**src/rtl/branch_resolve_unit.sv**
```systemverilog
// Branch resolve unit: captures ALU flags and evaluates branch conditions against them.
// Taken branches produce a registered redirect to fetch over a valid/ready handshake.
module branch_resolve_unit #(
  parameter int ADDR_W = 16,
  parameter int CNT_W  = 16
) (
  input  logic              clk,
  input  logic              rst,
  input  logic              flag_we,
  input  logic              flag_zero,
  input  logic              flag_sign,
  input  logic              flag_overflow,
  input  logic              br_valid,
  output logic              br_ready,
  input  logic [2:0]        br_cond,
  input  logic [ADDR_W-1:0] br_target,
  output logic              redirect_valid,
  input  logic              redirect_ready,
  output logic [ADDR_W-1:0] redirect_addr,
  output logic [2:0]        flags_q,
  output logic [CNT_W-1:0]  taken_cnt
);

  // state    | meaning
  // IDLE     | ready to accept and evaluate a branch
  // REDIRECT | taken branch's redirect held until fetch accepts it
  typedef enum logic {IDLE, REDIRECT} state_t;

  state_t     state, state_nxt;
  logic [2:0] flags_eff;
  logic       cond_met;
  logic       take;

  // A flag write in the same cycle as a branch is visible to that branch.
  assign flags_eff = flag_we ? {flag_overflow, flag_sign, flag_zero} : flags_q;

  always_comb begin
    cond_met = 1'b0;
    case (br_cond)
      3'd0: cond_met = 1'b1;
      3'd1: cond_met = flags_eff[0];
      3'd2: cond_met = ~flags_eff[0];
      3'd3: cond_met = flags_eff[1] ^ flags_eff[2];
      3'd4: cond_met = ~(flags_eff[1] ^ flags_eff[2]);
      3'd5: cond_met = flags_eff[2];
      3'd6: cond_met = flags_eff[1];
      3'd7: cond_met = 1'b0;
      default: cond_met = 1'b0;
    endcase
  end

  always_comb begin
    state_nxt = state;
    take      = 1'b0;
    case (state)
      IDLE: begin
        if (br_valid && cond_met) begin
          take      = 1'b1;
          state_nxt = REDIRECT;
        end
      end
      REDIRECT: begin
        if (redirect_ready) state_nxt = IDLE;
      end
      default: state_nxt = IDLE;
    endcase
  end

  assign br_ready       = (state == IDLE);
  assign redirect_valid = (state == REDIRECT);

  always_ff @(posedge clk or posedge rst) begin
    if (rst) begin
      flags_q <= 3'b000;
    end else if (flag_we) begin
      flags_q <= {flag_overflow, flag_sign, flag_zero};
    end
  end

  always_ff @(posedge clk or posedge rst) begin
    if (rst) begin
      state         <= IDLE;
      redirect_addr <= '0;
      taken_cnt     <= '0;
    end else begin
      state <= state_nxt;
      if (take) begin
        redirect_addr <= br_target;
        if (taken_cnt != {CNT_W{1'b1}}) taken_cnt <= taken_cnt + CNT_W'(1);
      end
    end
  end

endmodule

```
**config.mk**
```make
export PLATFORM = asap7
export DESIGN_NAME = branch_resolve_unit
export DESIGN_NICKNAME = d
export VERILOG_FILES = /design/src/rtl/branch_resolve_unit.sv
export SDC_FILE = /design/constraint.sdc
export NUM_CORES = 1
export LEC_CHECK = 0
export BUFFER_PORTS_ARGS = -buffer_cell BUFx3_ASAP7_75t_R
export CAP_MARGIN = 20
export CORE_ASPECT_RATIO = 1.2
export CORE_UTILIZATION = 55
export CORNER = TC
export DETAILED_ROUTE_END_ITERATION = 7
export PLACE_DENSITY = 0.85
export SLEW_MARGIN = 20
export SYNTH_ARGS = -nofsm -noshare
export SYNTH_HDL_FRONTEND = slang
export SYNTH_SLANG_ARGS = --single-unit
```
**constraint.sdc**
```tcl
# times in ps, capacitances in fF
create_clock -name clk -period 1100 [get_ports clk]
set_input_delay 330 -clock clk [delete_from_list [all_inputs] [get_ports clk]]
set_output_delay 330 -clock clk [all_outputs]
set_load 1 [all_outputs]
```
==> results of run 1 <==
==> cell usage in the layout (no fill, tap or decap) <==
master,synthesis,layout
AND2x2,3,3
AND4x1,1,1
AND5x1,1,1
AO32x2,0,1
AOI211x1,1,1
AOI21x1,3,3
BUFx2,5,5
BUFx3,1,64
BUFx8,0,2
DFFASRHQNx1,36,36
INVx1,40,40
INVx3,0,1
NAND2x1,23,23
NOR2x1,5,5
NOR3x1,1,1
OA21x2,17,17
OAI21x1,4,4
OR2x2,4,4
OR3x1,10,10
OR3x2,1,1
OR4x1,7,7
OR5x1,5,5
TIEHIx1,1,36
XNOR2x1,8,8
XNOR2x2,5,5
XOR2x2,1,1
==> final cells by class <==
| class | count | area (um^2) |
|---|---|---|
| flip-flops and latches | 36 | 13.65 |
| clock inverters | 1 | 0.07290 |
| fillers | 279 | 11.84 |
| clock buffers | 7 | 0.7144 |
| tie cells | 36 | 1.575 |
| repair buffers | 64 | 5.599 |
| multi-input cells | 101 | 10.94 |
| inverters | 40 | 1.750 |
| well taps | 56 | 1.633 |
==> routing by layer <==
| metal | vias to the layer above | track usage (%) |
|---|---|---|
| M6 | 0 | 0 |
| M4 | 42 | 4.672 |
| M3 | 106 | 14.71 |
| M1 | 733 | - |
| M5 | 0 | 3.882 |
| M7 | - | 0 |
| M2 | 973 | 15.08 |
==> worst reg2reg max path: cells and delay by family, from the launching register on <==
kind / cells / stage delay (ps)
DFF: 1 / 75
and+or+nand+nor: 3 / 137
AOI/OAI and AO/OA: 1 / 103
xor gates and xnor gates: 2 / 72
==> where the power goes <==
part	switching (mW)	leakage, nW	internal, mW
clock network	0.0127	0.895	0.0111
registers	0.00873	6.34	0.0464
logic	0.0194	18.8	0.0274
==> cell families after synthesis <==
family | Yosys count | share of synthesized area (%)
AND/OR/NAND/NOR | 61 | 21.20
buffers and inverters | 47 | 8.707
other | 1 | 0.1622
AO/OA/AOI/OAI | 26 | 10.55
XOR/XNOR | 14 | 8.761
flip-flops | 36 | 50.62
==> worst paths after layout <==
kind / to / from / cells after the start / slack (ps)
min in group asynchronous: redirect_addr[15]$_DFFE_PP0P_ / rst / 3 / 309
min reg2reg: taken_cnt[15]$_DFFE_PP0P_ / taken_cnt[15]$_DFFE_PP0P_ / 1 / 65
max in group asynchronous: taken_cnt[12]$_DFFE_PP0P_ / rst / 3 / 760
min: taken_cnt[15]$_DFFE_PP0P_ / taken_cnt[15]$_DFFE_PP0P_ / 1 / 65
max: taken_cnt[3]$_DFFE_PP0P_ / flag_overflow / 7 / 480
max reg2reg: taken_cnt[3]$_DFFE_PP0P_ / flags_q[2]$_DFF_PP0_ / 6 / 700
==> state kept, by name, indices dropped and copies added (netlist names) <==
register	cells
redirect_valid	1
redirect_addr	16
flags_q	3
taken_cnt	16
==> through the flow <==
step	instances	worst slack, ps	area [um^2]	hold WS, ps
3_5_place_dp	333	429.3	35.14	67.24
5_1_grt	341	479.5	35.93	69.33
4_1_cts	341	484.4	35.93	65.64
2_1_floorplan	220	503.5	28.49	63.83
6_report	341	480.0	35.93	65.38
3_3_place_gp	333	433.2	35.14	66.05
==> qor.yml, run 1 <==
grt_max_degree: 50
drv_slew: 0
synth_async_sr_flop_share_pct: 100.0
gp_congestion: 0.5056
relSlewSlack_pct: 33.83
fin_tns_setup_ps: 0
clk_pin_slew_ps: 34
finalCritPeriodShare_pct: 56.37
drc: 0
drive_gt1_share_pct: 36.49
cellPowerDensity_mw_per_mm2: 3501
rsz0062_at_grt: "false"
dpl.hpwl_um: 354.5
die_h_um: 9.669
cp_top_family: "simple AND/OR/NAND/NOR gates"
numCtsBuffers: 5
vdd_drop_max_mv: 0.6593
drtIter0Drc: 27
root_buffer: "BUFx2"
ios: 64
crit_path_end_kind: "flip-flop"
avgViaCountPerCell: 5.437
hold_viol: 0
wl_per_cell_um: 1.352
overflow: 0
htreeDepth: 2
cts_tree: "built"
final.min_clock_period_ps: 620.0
finClkSkew_ps: 4.790
crit_fanout: 49
port_buffers: 63
insertion_delay_ps: 52
m3_length_um: 221
start_util_pct: 56.44
critPathKind: "in -> reg"
routed-wl-m4_um: 54
syn_area_um2: 26.96
die_w_um: 8.391
synth_warnings: 1
worst_setup_path_start_kind: "input pin"
hp-class: "reg -> reg"
status: "finished, final reports clean"
m2Wirelength_um: 148
nets: 311
synth_cell_type_count: 25
max_cap_viol_count: 0
syn_avg_cell_area_um2: 0.1457
finalSetupViolCount: 0
track_usage_pct: 7.723
arrival_ps: 656
cts_resized: 0
yosysSeqAreaShare_pct: 50.62
critical_path.max_stage_delay_ps: 103
antenna_cells: 0
first_pass_iters: 3
grt_pass1_vias: 1870
rows: 28
postCtsSetupBuffers: 0
path_cells: "BUFx3 > XNOR2x2 > AND2x2 > OR5x1 > AO32x2 > OR5x1 > XNOR2x2"
yosysTopAreaCellShare_pct: 50.62
clock.fmax_mhz: 1613
coreArea_um2: 47.76
syn_inst: 185
vias: 1854
synth_top_cells_by_count: "40 x INVx1, 36 x DFFASRHQNx1, 23 x NAND2x1, 17 x OA21x2, 10 x OR3x1"
synth.most_common_cell: "INVx1"
final_util_pct: 75.21
slowest_stage: "AO32x2"
path_buf_inv: 1
tightest_slew_ps: 211.7
areaGrowthSynthToFinish_pct: 33.26
die_area_um2: 81.13
cts_hold_buf: 0
ys_seq_elements: 36
final_antenna_net_count: 0
synth_largest_area_cell: "DFFASRHQNx1"
finalPower_uw: 125.8
finalWirelength_um: 461
grt_pass1_wl_um: 783
clock_path_buffers: 2
p_leak_nw: 26.08
top_layer: "M5"
required_ps: 1136
synthTopCellsByArea: "DFFASRHQNx1 51%, NAND2x1 7.5%, INVx1 6.5%, OA21x2 6.4%, XNOR2x1 5.2%"
synthFlopType: "DFFASRHQNx1"
clock_sinks: 36
(Power assumes the default switching activity.)
==> inputs of run 2 (changes only) <==
--- a/config.mk
+++ b/config.mk
@@ -8,10 +8,10 @@
 export BUFFER_PORTS_ARGS = -buffer_cell BUFx3_ASAP7_75t_R
 export CAP_MARGIN = 20
 export CORE_ASPECT_RATIO = 1.2
-export CORE_UTILIZATION = 55
+export CORE_UTILIZATION = 52
 export CORNER = TC
 export DETAILED_ROUTE_END_ITERATION = 7
-export PLACE_DENSITY = 0.85
+export PLACE_DENSITY = 0.81
 export SLEW_MARGIN = 20
 export SYNTH_ARGS = -nofsm -noshare
 export SYNTH_HDL_FRONTEND = slang
==> constraint.sdc (replaced) <==
# times in ps, capacitances in fF
create_clock -name clk -period 593 [get_ports clk]
set_input_delay 177.9 -clock clk [delete_from_list [all_inputs] [get_ports clk]]
set_output_delay 177.9 -clock clk [all_outputs]
set_load 1 [all_outputs]
==> qor.yml, run 2 (synthesis results as in run 1) <==
dp_slack_ps: 104.9  # -324.5 ps
drive_gt1_share_pct: 36.71  # +0.22 points
cp_top_family: "simple AND/OR/NAND/NOR gates"
clock.fmax_mhz: 2283
cts_tree: "built"
first_pass_iters: 3  # unchanged
port_buffers: 63  # unchanged
ios: 64  # unchanged
relSlewSlack_pct: 66.55  # +33 points
wl_per_cell_um: 1.345  # -0.51%
die_w_um: 8.572  # +2.2%
vdd_drop_max_mv: 1.436  # +120%
nets: 312  # +0.32%
holdWs_ps: 65.09  # -0.2893 ps
drv_slew: 0  # unchanged
worst_setup_path_start_kind: "input pin"
htreeDepth: 2  # unchanged
rsz0062_at_grt: "false"
critical_path.max_stage_delay_ps: 61  # -42 ps
fin_tns_setup_ps: 0  # unchanged
grt_pass1_wl_um: 803  # +2.6%
p_leak_nw: 26.05  # -0.13%
clock_path_buffers: 2  # unchanged
vias: 1835  # -1.0%
path_cells: "BUFx3 > XNOR2x2 > AND2x2 > OR5x1 > AO32x2 > BUFx3 > NAND2x1 > OA21x2"
insertion_delay_ps: 51  # about the same
max_cap_viol_count: 0  # unchanged
crit_path_end_kind: "flip-flop"
crit_top_cell: "BUFx3"
drc: 0  # unchanged
hold_viol: 0  # unchanged
antenna_cells: 0  # unchanged
cts_hold_buf: 0  # unchanged
arrival_ps: 471  # -185 ps
cellPowerDensity_mw_per_mm2: 6367  # +82%
drtIter0Drc: 58  # +110%
status: "finished, final reports clean"
rows: 28  # unchanged
finalSetupViolCount: 0  # unchanged
overflow: 0  # unchanged
required_ps: 626  # -510 ps
finalPower_uw: 228.6  # +82%
die_area_um2: 84.74  # +4.4%
start_util_pct: 54.57  # -1.9 points
finalWirelength_um: 460  # -0.22%
areaGrowthSynthToFinish_pct: 33.21  # about the same
avgViaCountPerCell: 5.365  # -1.3%
setup_ws_ps: 155.0  # -325.0 ps
coreArea_um2: 49.40  # +3.4%
gp_congestion: 0.4968  # -1.7%
m3_length_um: 222  # +0.45%
path_buf_inv: 2  # +1
root_buffer: "BUFx2"
routed-wl-m4_um: 58  # +7.4%
mostFrequentLayoutCells: "65 x BUFx3, 40 x INVx1, 36 x DFFASRHQNx1, 36 x TIEHIx1, 23 x NAND2x1"
clk_pin_slew_ps: 31  # -3 ps
final_antenna_net_count: 0  # unchanged
top_regs: "redirect_addr (16), taken_cnt (16), flags_q (3)"
m2Wirelength_um: 148  # unchanged
hp-class: "reg -> reg"
finalCritPeriodShare_pct: 73.86
clock_sinks: 36  # unchanged
grt_max_degree: 37  # -26%
tightest_slew_ps: 107.0  # -104.7 ps
dpl.hpwl_um: 367.7  # +3.7%
cts_resized: 0  # unchanged
die_h_um: 9.886  # +2.2%
grt_pass1_vias: 1856  # -0.75%
postCtsSetupBuffers: 0  # unchanged
critPathKind: "in -> reg"
final.min_clock_period_ps: 438.0
slowest_stage: "AO32x2"
crit_fanout: 33  # -33%
mostFrequentLayoutCell: "BUFx3"
finClkSkew_ps: 4.298  # -0.4924 ps
numCtsBuffers: 5  # unchanged
top_layer: "M5"
track_usage_pct: 7.257  # -0.47 points
fillerInstances: 281  # +0.72%
[run 2: cell types whose count changed in the layout (fill, tap and decap cells not counted), sizes merged]
cell / before / now
BUF: 71 / 73
INV: 41 / 40
[run 2: where the power goes]
group | total [mW] | switching, mW | leakage (nW) | internal, mW
combinational | 0.0870 | 0.0361 | 19.0 | 0.0509
sequential | 0.102 | 0.0159 | 6.34 | 0.0862
clock | 0.0396 | 0.0221 | 0.716 | 0.0175
total | 0.229 | 0.0741 | 26.0 | 0.155
[run 2: final cells by class]
type	count	area [um^2]	share of cell area [%]
Inverter	40	1.750	4.872
Clock buffer	8	0.6853	1.908
Multi-Input combinational cell	101	10.94	30.45
Sequential cell	36	13.65	38.00
Tie cell	36	1.575	4.385
Timing Repair Buffer	65	5.686	15.83
Tap cell	56	1.633	4.547
[run 2: stage by stage]
step	utilization [%]	std cells	instance area, um^2
3_5_place_dp	71.31	334	35.23
5_1_grt	72.70	342	35.91
2_1_floorplan	-	220	28.49
6_report	72.70	342	35.91
3_3_place_gp	71.31	334	35.23
4_1_cts	72.70	342	35.91
[run 2: layer usage]
metal,track usage [%],vias to the layer above
M7,0,-
M6,0,0
M5,3.223,0
M4,4.642,36
M3,13.78,119
M2,14.24,948
M1,-,732
[run 2: worst paths after layout]
check,endpoint,cells past startpoint,slack (ps),start
setup reg to reg,taken_cnt[3]$_DFFE_PP0P_,6,200,taken_cnt[0]$_DFFE_PP0P_
hold reg to reg,redirect_valid$_DFF_PP0_,1,65,redirect_valid$_DFF_PP0_
min in group asynchronous,redirect_addr[0]$_DFFE_PP0P_,3,158,rst
max in group asynchronous,taken_cnt[1]$_DFFE_PP0P_,3,406,rst
setup / recovery,redirect_addr[14]$_DFFE_PP0P_,8,155,flag_overflow
hold / removal,redirect_valid$_DFF_PP0_,1,65,redirect_valid$_DFF_PP0_
[run 2: worst register-to-register path: stages, from the launching register on]
cell and delay, ps:
DFFASRHQNx1 86, OR5x1 58, OR4x1 53, OR5x1 64
NOR3x1 49, OR5x1 44, XNOR2x2 24
